--- src/rtl/hvmux_seq.sv ---
// HV mux pattern sequencer: hands each table entry to the mux SPI controller,
// lets the analog path settle, then triggers and waits for one acquisition.
module hvmux_seq #(
   parameter int unsigned SWITCH_N    = 16,
   parameter int unsigned DEPTH       = 8,
   parameter int unsigned SETTLE_CYC  = 64,
   parameter int unsigned ACQ_TIMEOUT = 65535
) (
   input  logic                       clk,
   input  logic                       rst,
   input  logic                       cfg_wr,
   input  logic [$clog2(DEPTH)-1:0]   cfg_addr,
   input  logic [SWITCH_N-1:0]        cfg_data,
   input  logic [$clog2(DEPTH):0]     cfg_len,
   input  logic                       loop_en,
   input  logic                       start,
   input  logic                       abort,
   output logic [SWITCH_N-1:0]        mux_din,
   output logic                       mux_dvalid,
   input  logic                       mux_busy,
   output logic                       acq_trig,
   input  logic                       acq_done,
   output logic                       busy,
   output logic [$clog2(DEPTH)-1:0]   cur_idx,
   output logic                       done,
   output logic                       timeout_err
);

   localparam int unsigned AW = $clog2(DEPTH);
   localparam int unsigned LW = AW + 1;
   localparam int unsigned SW = (SETTLE_CYC  < 2) ? 1 : $clog2(SETTLE_CYC);
   localparam int unsigned TW = (ACQ_TIMEOUT < 2) ? 1 : $clog2(ACQ_TIMEOUT);

   typedef enum logic [3:0] {
      IDLE, SEND, ARM, WAIT_SPI, SETTLE, TRIG, WAIT_ACQ, NEXT,
      SAFE_HOLD, SAFE_SEND, SAFE_ARM, SAFE_WAIT
   } state_t;

   state_t              state;
   logic [SWITCH_N-1:0] tbl [DEPTH];
   logic [LW-1:0]       len_q;
   logic                loop_q;
   logic [SW-1:0]       settle_cnt;
   logic [TW-1:0]       tmo_cnt;
   logic                abortable;
   logic                last_entry;

   assign abortable  = state inside {SEND, ARM, WAIT_SPI, SETTLE, TRIG, WAIT_ACQ, NEXT};
   assign last_entry = ({1'b0, cur_idx} == (len_q - LW'(1)));

   // Pattern table: host-writable only while the sequencer is idle, never reset.
   always_ff @(posedge clk) begin
      if (cfg_wr && !busy) begin
         tbl[cfg_addr] <= cfg_data;
      end
   end

   // SAFE_HOLD waits out any SPI transfer still in flight before the all-open pattern is loaded.
   always_ff @(posedge clk) begin
      if (rst) begin
         state       <= IDLE;
         mux_din     <= '0;
         mux_dvalid  <= 1'b0;
         acq_trig    <= 1'b0;
         busy        <= 1'b0;
         cur_idx     <= '0;
         done        <= 1'b0;
         timeout_err <= 1'b0;
         len_q       <= '0;
         loop_q      <= 1'b0;
         settle_cnt  <= '0;
         tmo_cnt     <= '0;
      end else begin
         mux_dvalid <= 1'b0;
         acq_trig   <= 1'b0;
         done       <= 1'b0;
         if (abort && abortable) begin
            state <= SAFE_HOLD;
         end else begin
            case (state)
               IDLE: begin
                  if (start && !abort && (cfg_len != '0)) begin
                     len_q       <= cfg_len;
                     loop_q      <= loop_en;
                     timeout_err <= 1'b0;
                     cur_idx     <= '0;
                     mux_din     <= tbl[AW'(0)];
                     mux_dvalid  <= 1'b1;
                     busy        <= 1'b1;
                     state       <= SEND;
                  end
               end
               SEND:     state <= ARM;
               ARM:      state <= WAIT_SPI;
               WAIT_SPI: begin
                  if (!mux_busy) begin
                     settle_cnt <= '0;
                     state      <= SETTLE;
                  end
               end
               SETTLE: begin
                  if (settle_cnt == SW'(SETTLE_CYC - 1)) begin
                     acq_trig <= 1'b1;
                     state    <= TRIG;
                  end else begin
                     settle_cnt <= settle_cnt + SW'(1);
                  end
               end
               TRIG: begin
                  tmo_cnt <= '0;
                  state   <= WAIT_ACQ;
               end
               WAIT_ACQ: begin
                  if (acq_done) begin
                     state <= NEXT;
                  end else if (tmo_cnt == TW'(ACQ_TIMEOUT - 1)) begin
                     timeout_err <= 1'b1;
                     state       <= SAFE_HOLD;
                  end else begin
                     tmo_cnt <= tmo_cnt + TW'(1);
                  end
               end
               NEXT: begin
                  if (!last_entry) begin
                     cur_idx    <= cur_idx + AW'(1);
                     mux_din    <= tbl[cur_idx + AW'(1)];
                     mux_dvalid <= 1'b1;
                     state      <= SEND;
                  end else if (loop_q) begin
                     cur_idx    <= '0;
                     mux_din    <= tbl[AW'(0)];
                     mux_dvalid <= 1'b1;
                     state      <= SEND;
                  end else begin
                     done  <= 1'b1;
                     busy  <= 1'b0;
                     state <= IDLE;
                  end
               end
               SAFE_HOLD: begin
                  if (!mux_busy) begin
                     mux_din    <= '0;
                     mux_dvalid <= 1'b1;
                     state      <= SAFE_SEND;
                  end
               end
               SAFE_SEND: state <= SAFE_ARM;
               SAFE_ARM:  state <= SAFE_WAIT;
               SAFE_WAIT: begin
                  if (!mux_busy) begin
                     busy  <= 1'b0;
                     state <= IDLE;
                  end
               end
               default:   state <= IDLE;
            endcase
         end
      end
   end

endmodule

--- config.mk ---
export PLATFORM = ihp-sg13g2
export DESIGN_NAME = hvmux_seq
export DESIGN_NICKNAME = d
export VERILOG_FILES = /design/src/rtl/hvmux_seq.sv
export SDC_FILE = /design/constraint.sdc
export NUM_CORES = 1
export LEC_CHECK = 0
export ABC_CLOCK_PERIOD_IN_PS = 1600
export BUFFER_PORTS_ARGS = -buffer_cell sg13g2_buf_2
export CAP_MARGIN = 40
export CORE_AREA = 18 18 255 199
export CTS_CLUSTER_SIZE = 5
export DETAILED_ROUTE_END_ITERATION = 10
export DIE_AREA = 0 0 273 217
export HOLD_SLACK_MARGIN = 0.12
export SLEW_MARGIN = 10
export SYNTH_ARGS = -nofsm -noshare
export SYNTH_HDL_FRONTEND = slang
export SYNTH_SLANG_ARGS = --single-unit
--- constraint.sdc ---
create_clock -name clk -period 1.6 [get_ports clk]
set_input_delay 0.24 -clock clk [delete_from_list [all_inputs] [get_ports clk]]
set_output_delay 0.24 -clock clk [all_outputs]
set_load 0.02 [all_outputs]
# Word-level counts from Yosys, hierarchy flattened

Memory sizes are Yosys's and may differ from the RTL's.
Index checks and enable logic that the tools add are counted.

Register bits: 55
Memory bits (writable): 128
Output and inout bits: 24
Memories kept: 1

$add $sub $neg: 4
Equal/unequal tests: 33
Mux-type cells: 44
Bitwise gates (word level): 4
Reduce and logical (&&, ||, !) cells: 27

Memory list:

| name | depth | width | read ports | clocked after memory_dff | wr ports | RTL line | text |
|---|---|---|---|---|---|---|---|
| tbl  | 8     | 16    | 2          | 0                        | 1        | 40       | `logic [SWITCH_N-1:0] tbl [DEPTH];` |

Operator list:

| operator              | number |
|---|---|
| $mux 16               | 6 |
| $pmux 16 s3           | 1 |
| $pmux 4 s12           | 1 |
| $mux 4                | 8 |
| $pmux 16 s2           | 1 |
| $ne 2x2->1 const B    | 9 |
| $reduce_and 6->1      | 3 |
| $mux 1                | 17 |
| $add 16x1->16 const B | 1 |
| $eq 16x16->1 const B  | 1 |
| $eq 4x3->1 const B    | 4 |
| $eq 4x4->1 const B    | 4 |
| $mux 6                | 2 |
| $ne 3x3->1 const B    | 4 |
| $pmux 6 s2            | 1 |
| $reduce_and 4->1      | 3 |
| $reduce_and 5->1      | 2 |
| $mux 3                | 3 |
| $eq 4x2->1 const B    | 2 |
| $reduce_bool 2->1     | 4 |
| $reduce_bool 7->1     | 1 |
| $add 6x1->6 const B   | 1 |
| $eq 6x6->1 const B    | 1 |
| $ne 3x2->1 const B    | 2 |
| 20 further kinds      | 30 |

# Logic depth before layout (Yosys ltp)

Depth in word-level cells: 6
Gate-level depth with buffers: 10
Mapped depth without buffers: 6

# Worst setup path after synthesis

OpenSTA, ideal clock, no wires.

Path type: register to register
Start point: reg cur_idx[0]
End point: reg mux_din[0]
Setup time: 0.128 ns
Arrival: 1.287 ns
Required time: 1.472 ns
Path slack: 0.185 ns
Cell stages (with the launch flop): 8
Buffers on the path: 2
Clock period less this slack: 1.415 ns
Path through: dfrbpq_1 buf_4 nand2_1 xnor2_1 buf_1 mux2_1 a221oi_1 a21oi_1

Word-level cells in the longest chain between the ends: 4
Elaborated cells between the ends (all ways): 7

Ends and longest elaborated chain:

| what                   | RTL line | text |
|---|---|---|
| from (decl)            | 24       | `output logic [$clog2(DEPTH)-1:0] cur_idx,` |
| from (signal assigned) | 125      | `cur_idx <= cur_idx + AW'(1);` |
| $add 3x1->3            | 126      | `mux_din <= tbl[cur_idx + AW'(1)];` |
| $mem_v2 8x16           | n/a      |  |
| $mux 16                | 124      | `if (!last_entry) begin` |
| $pmux 16 s3            | 80       | `case (state)` |
| to (signal assigned)   | 87       | `mux_din <= tbl[AW'(0)];` |
| to (signal assigned)   | 126      |  |
| to (signal assigned)   | 131      | `mux_din <= tbl[AW'(0)];` |
| to (decl)              | 18       | `output logic [SWITCH_N-1:0] mux_din,` |

Several ways; a longest one is shown, not always the timed one.
A chain may end at the register's enable or synchronous reset.

# Worst setup path after layout

Start point: reg cur_idx[0]
End point: reg mux_din[11]

The elaborated chain is that of the path after synthesis.

==> run summary <==
CP Capture Type = flip-flop
Slew headroom = 83.1%
failing checks = max-fanout violations
dpl cell area = 18600 sq um
WL/cell = 28.2 microns
total die area = 59200 sq um
delay-heaviest family, CP = buffers and inverters
tap cells = 0
WP buf/inv = 3
H-tree depth = 5
final critical-path required period = 1.47 ns
CP Max Fanout = 7
min-delay worst type = in2reg
vias per cell = 5.84
total track usage = 6.95%
Mapped Area = 16700 sq um
xor-xnor portion of the synthesized cell area = 0.869%
global-route layer with the greatest usage = Metal2
compound-cell area share of the yosys netlist = 7.16%
maxcap violations = 0
Die X = 273 microns
fmax = 679 MHz
clock skew = 0.0103 ns
clock latency on the worst-skew pair = 0.37 ns
Clock transition at path regs = 0.03 ns
unrepaired setup endpoints after global routing = false
VDD IR max = 14.0 mV
combinational family with the most area after synthesis = multiplexers
Filler Cell Count = 2345
share of layout cells above drive strength 1 = 13.3%
Metal3 usage = 13.7%
Data required, critical path = 1.85 ns
vias in the first global route = 7097
setup tns final = 0 ns
clk root buf = buf_8
most frequent cells in the layout = 183 x dfrbpq_1, 183 x tiehi, 147 x mux2_1
WS Path Type = reg2reg
post-synthesis simple-gate area fraction = 11.7%
Worst Tran Pin Value = 0.423 ns
TritonCTS buffer count = 49
TritonRoute pass-1 iters = 4
IO buf count = 54
pins over their fanout limit = 1
dpl ws = 0.0598 ns
CP peak stage delay = 0.22 ns
Layout Nets = 1125
core area = 42000 sq um
CP startpoint kind = flip-flop
DRC = 0
antenna-violating nets left = 0
Area Growth Syn to Fin = 23.0%
GRT overflow = 0
DIE HEIGHT = 217 microns
Metal2 Usage GRT = 14.0%
crit share post-route = 92.1%
Synth Instances = 779
power density cells = 735 nW/um^2
standard-cell rows = 47
setup ws final = 0.127 ns
syn avg cell area = 21.4 sq um
diode count = 0
Hold Fails Final Rpt = 0
# setup viols final = 0
Starting Density = 39.7%
Leakage = 1.48 uW
first-pass GRT wire length = 48.6 mm
worst path cell trace = buf_2 > buf_2 > mux4_1 > mux2_1 > a221oi_1 > buf_2 > a21oi_1
Critical Path Slowest Stage Cell = a221oi_1
Iter 0 DRT Violations = 192
Metal4 Use GR = 0%
# Post-CTS Setup Buffers = 0
placed wire-length estimate = 23.7 mm
status = complete, but fails checks
CTS tree = built
register area share after synthesis = 53.7%
# IOs = 55
CP Data Arrival Time = 1.72 ns
DRT Wirelength = 31.0 mm
final instance area = 20500 sq um
max-slew violations = 0
Synth cell types = 34
Seq cells post-synth = 183
GPL Wtd Cong = 0.477
yosys warns = 1
Hold WS = 0.138 ns
initial antenna violation count = 0
via count = 6433
multiplexer share of the synthesized area = 22.4%
most used cell, CP = buf_2
CTS Sinks = 183
largest net degree at the start of global routing = 17
Clock Path Buffers = 3
reg2reg setup slack = 0.13 ns
[final timing paths]
path | endpoint | cells after the start | startpoint
hold / removal | tbl[7][3] | 2 | cfg_data[3]
setup reg to reg | mux_din[11] | 7 | cur_idx[0]
setup / recovery | mux_din[11] | 7 | cur_idx[0]
hold reg to reg | tmo_cnt[11] | 2 | tmo_cnt[11]
[area by class of cell]
cell class / count / area (sq um) / area share, %
multi-input combinational: 504 / 7030 / 34.2
timing repair buffer: 160 / 1590 / 7.74
sequential: 183 / 8960 / 43.7
inverter: 13 / 70.8 / 0.345
clock buffer: 49 / 1500 / 7.32
tie: 183 / 1330 / 6.47
clock inverter: 9 / 49.0 / 0.239
[registers in the layout (all words and copies together) (netlist names)]
name,count
tbl,128
mux_din,16
tmo_cnt,16
settle_cnt,6
len_q,4
state,4
cur_idx,3
acq_trig,1
busy,1
done,1
loop_q,1
mux_dvalid,1
timeout_err,1
[through the flow]
step	total power [uW]	std cells	util, %
after CTS	15200	1101	48.8
after global routing	15700	1101	48.8
after floorplan	9850	961	-
final	15100	1101	48.8
after detailed placement	10700	1022	44.3
after global placement	10600	1022	44.3
[power breakdown]
| group | total [uW] | switching [uW] | internal [uW] |
|---|---|---|---|
| Combinational | 2300 | 1040 | 1260 |
| Sequential | 8350 | 512 | 7830 |
| Clock | 4450 | 1460 | 2980 |
[repair_timing]
| item | CTS | global route |
|---|---|---|
| hold buffers | 21 | 0 |
| hold endpoints to repair | 93 | 0 |
| resized for setup | 0 | 4 |
| endpoints found under the setup margin | 0 | 3 |
[routing by layer]
layer	vias up	routed length [microns]
Metal1	3447	-
Metal2	2946	14400
Metal3	40	16400
Metal4	0	218
Metal5	-	0
[synth_stat cells]
master	n	area [sq um]
buf_2	10	90.7
a21oi_1	50	454
nor3_2	1	16.3
nor4_1	5	54.4
nand3_1	12	109
xnor2_1	8	116
and2_1	12	109
nand2b_1	11	99.8
nand3b_1	10	127
and3_1	6	76.2
nor4_2	4	87.1
nor2_2	1	10.9
and4_1	16	232
buf_4	6	87.1
tiehi	1	7.26
nor2b_1	15	136
xor2_1	2	29.0
nand2_1	41	298
or2_1	3	27.2
a221oi_1	22	319
nand2_2	1	10.9
o21ai_1	39	354
mux2_1	147	2670
nor2_1	35	254
dfrbpq_1	183	8960
or3_1	5	63.5
a21o_1	2	25.4
mux4_1	28	1070
nor3_1	15	136
buf_1	62	450
inv_1	13	70.8
nand4_1	6	65.3
or4_1	3	43.5
a22oi_1	4	43.4
[cells by family (layout without fill, tap and decap cells)]
kind of cell / Yosys count / in the layout
flops: 183 / 183
buf+inv: 91 / 231
xor+xnor: 10 / 10
compound gates: 117 / 117
mux: 175 / 175
other cells: 1 / 183
simple gates: 202 / 202
Note: power is estimated with default switching activity, not from simulation.
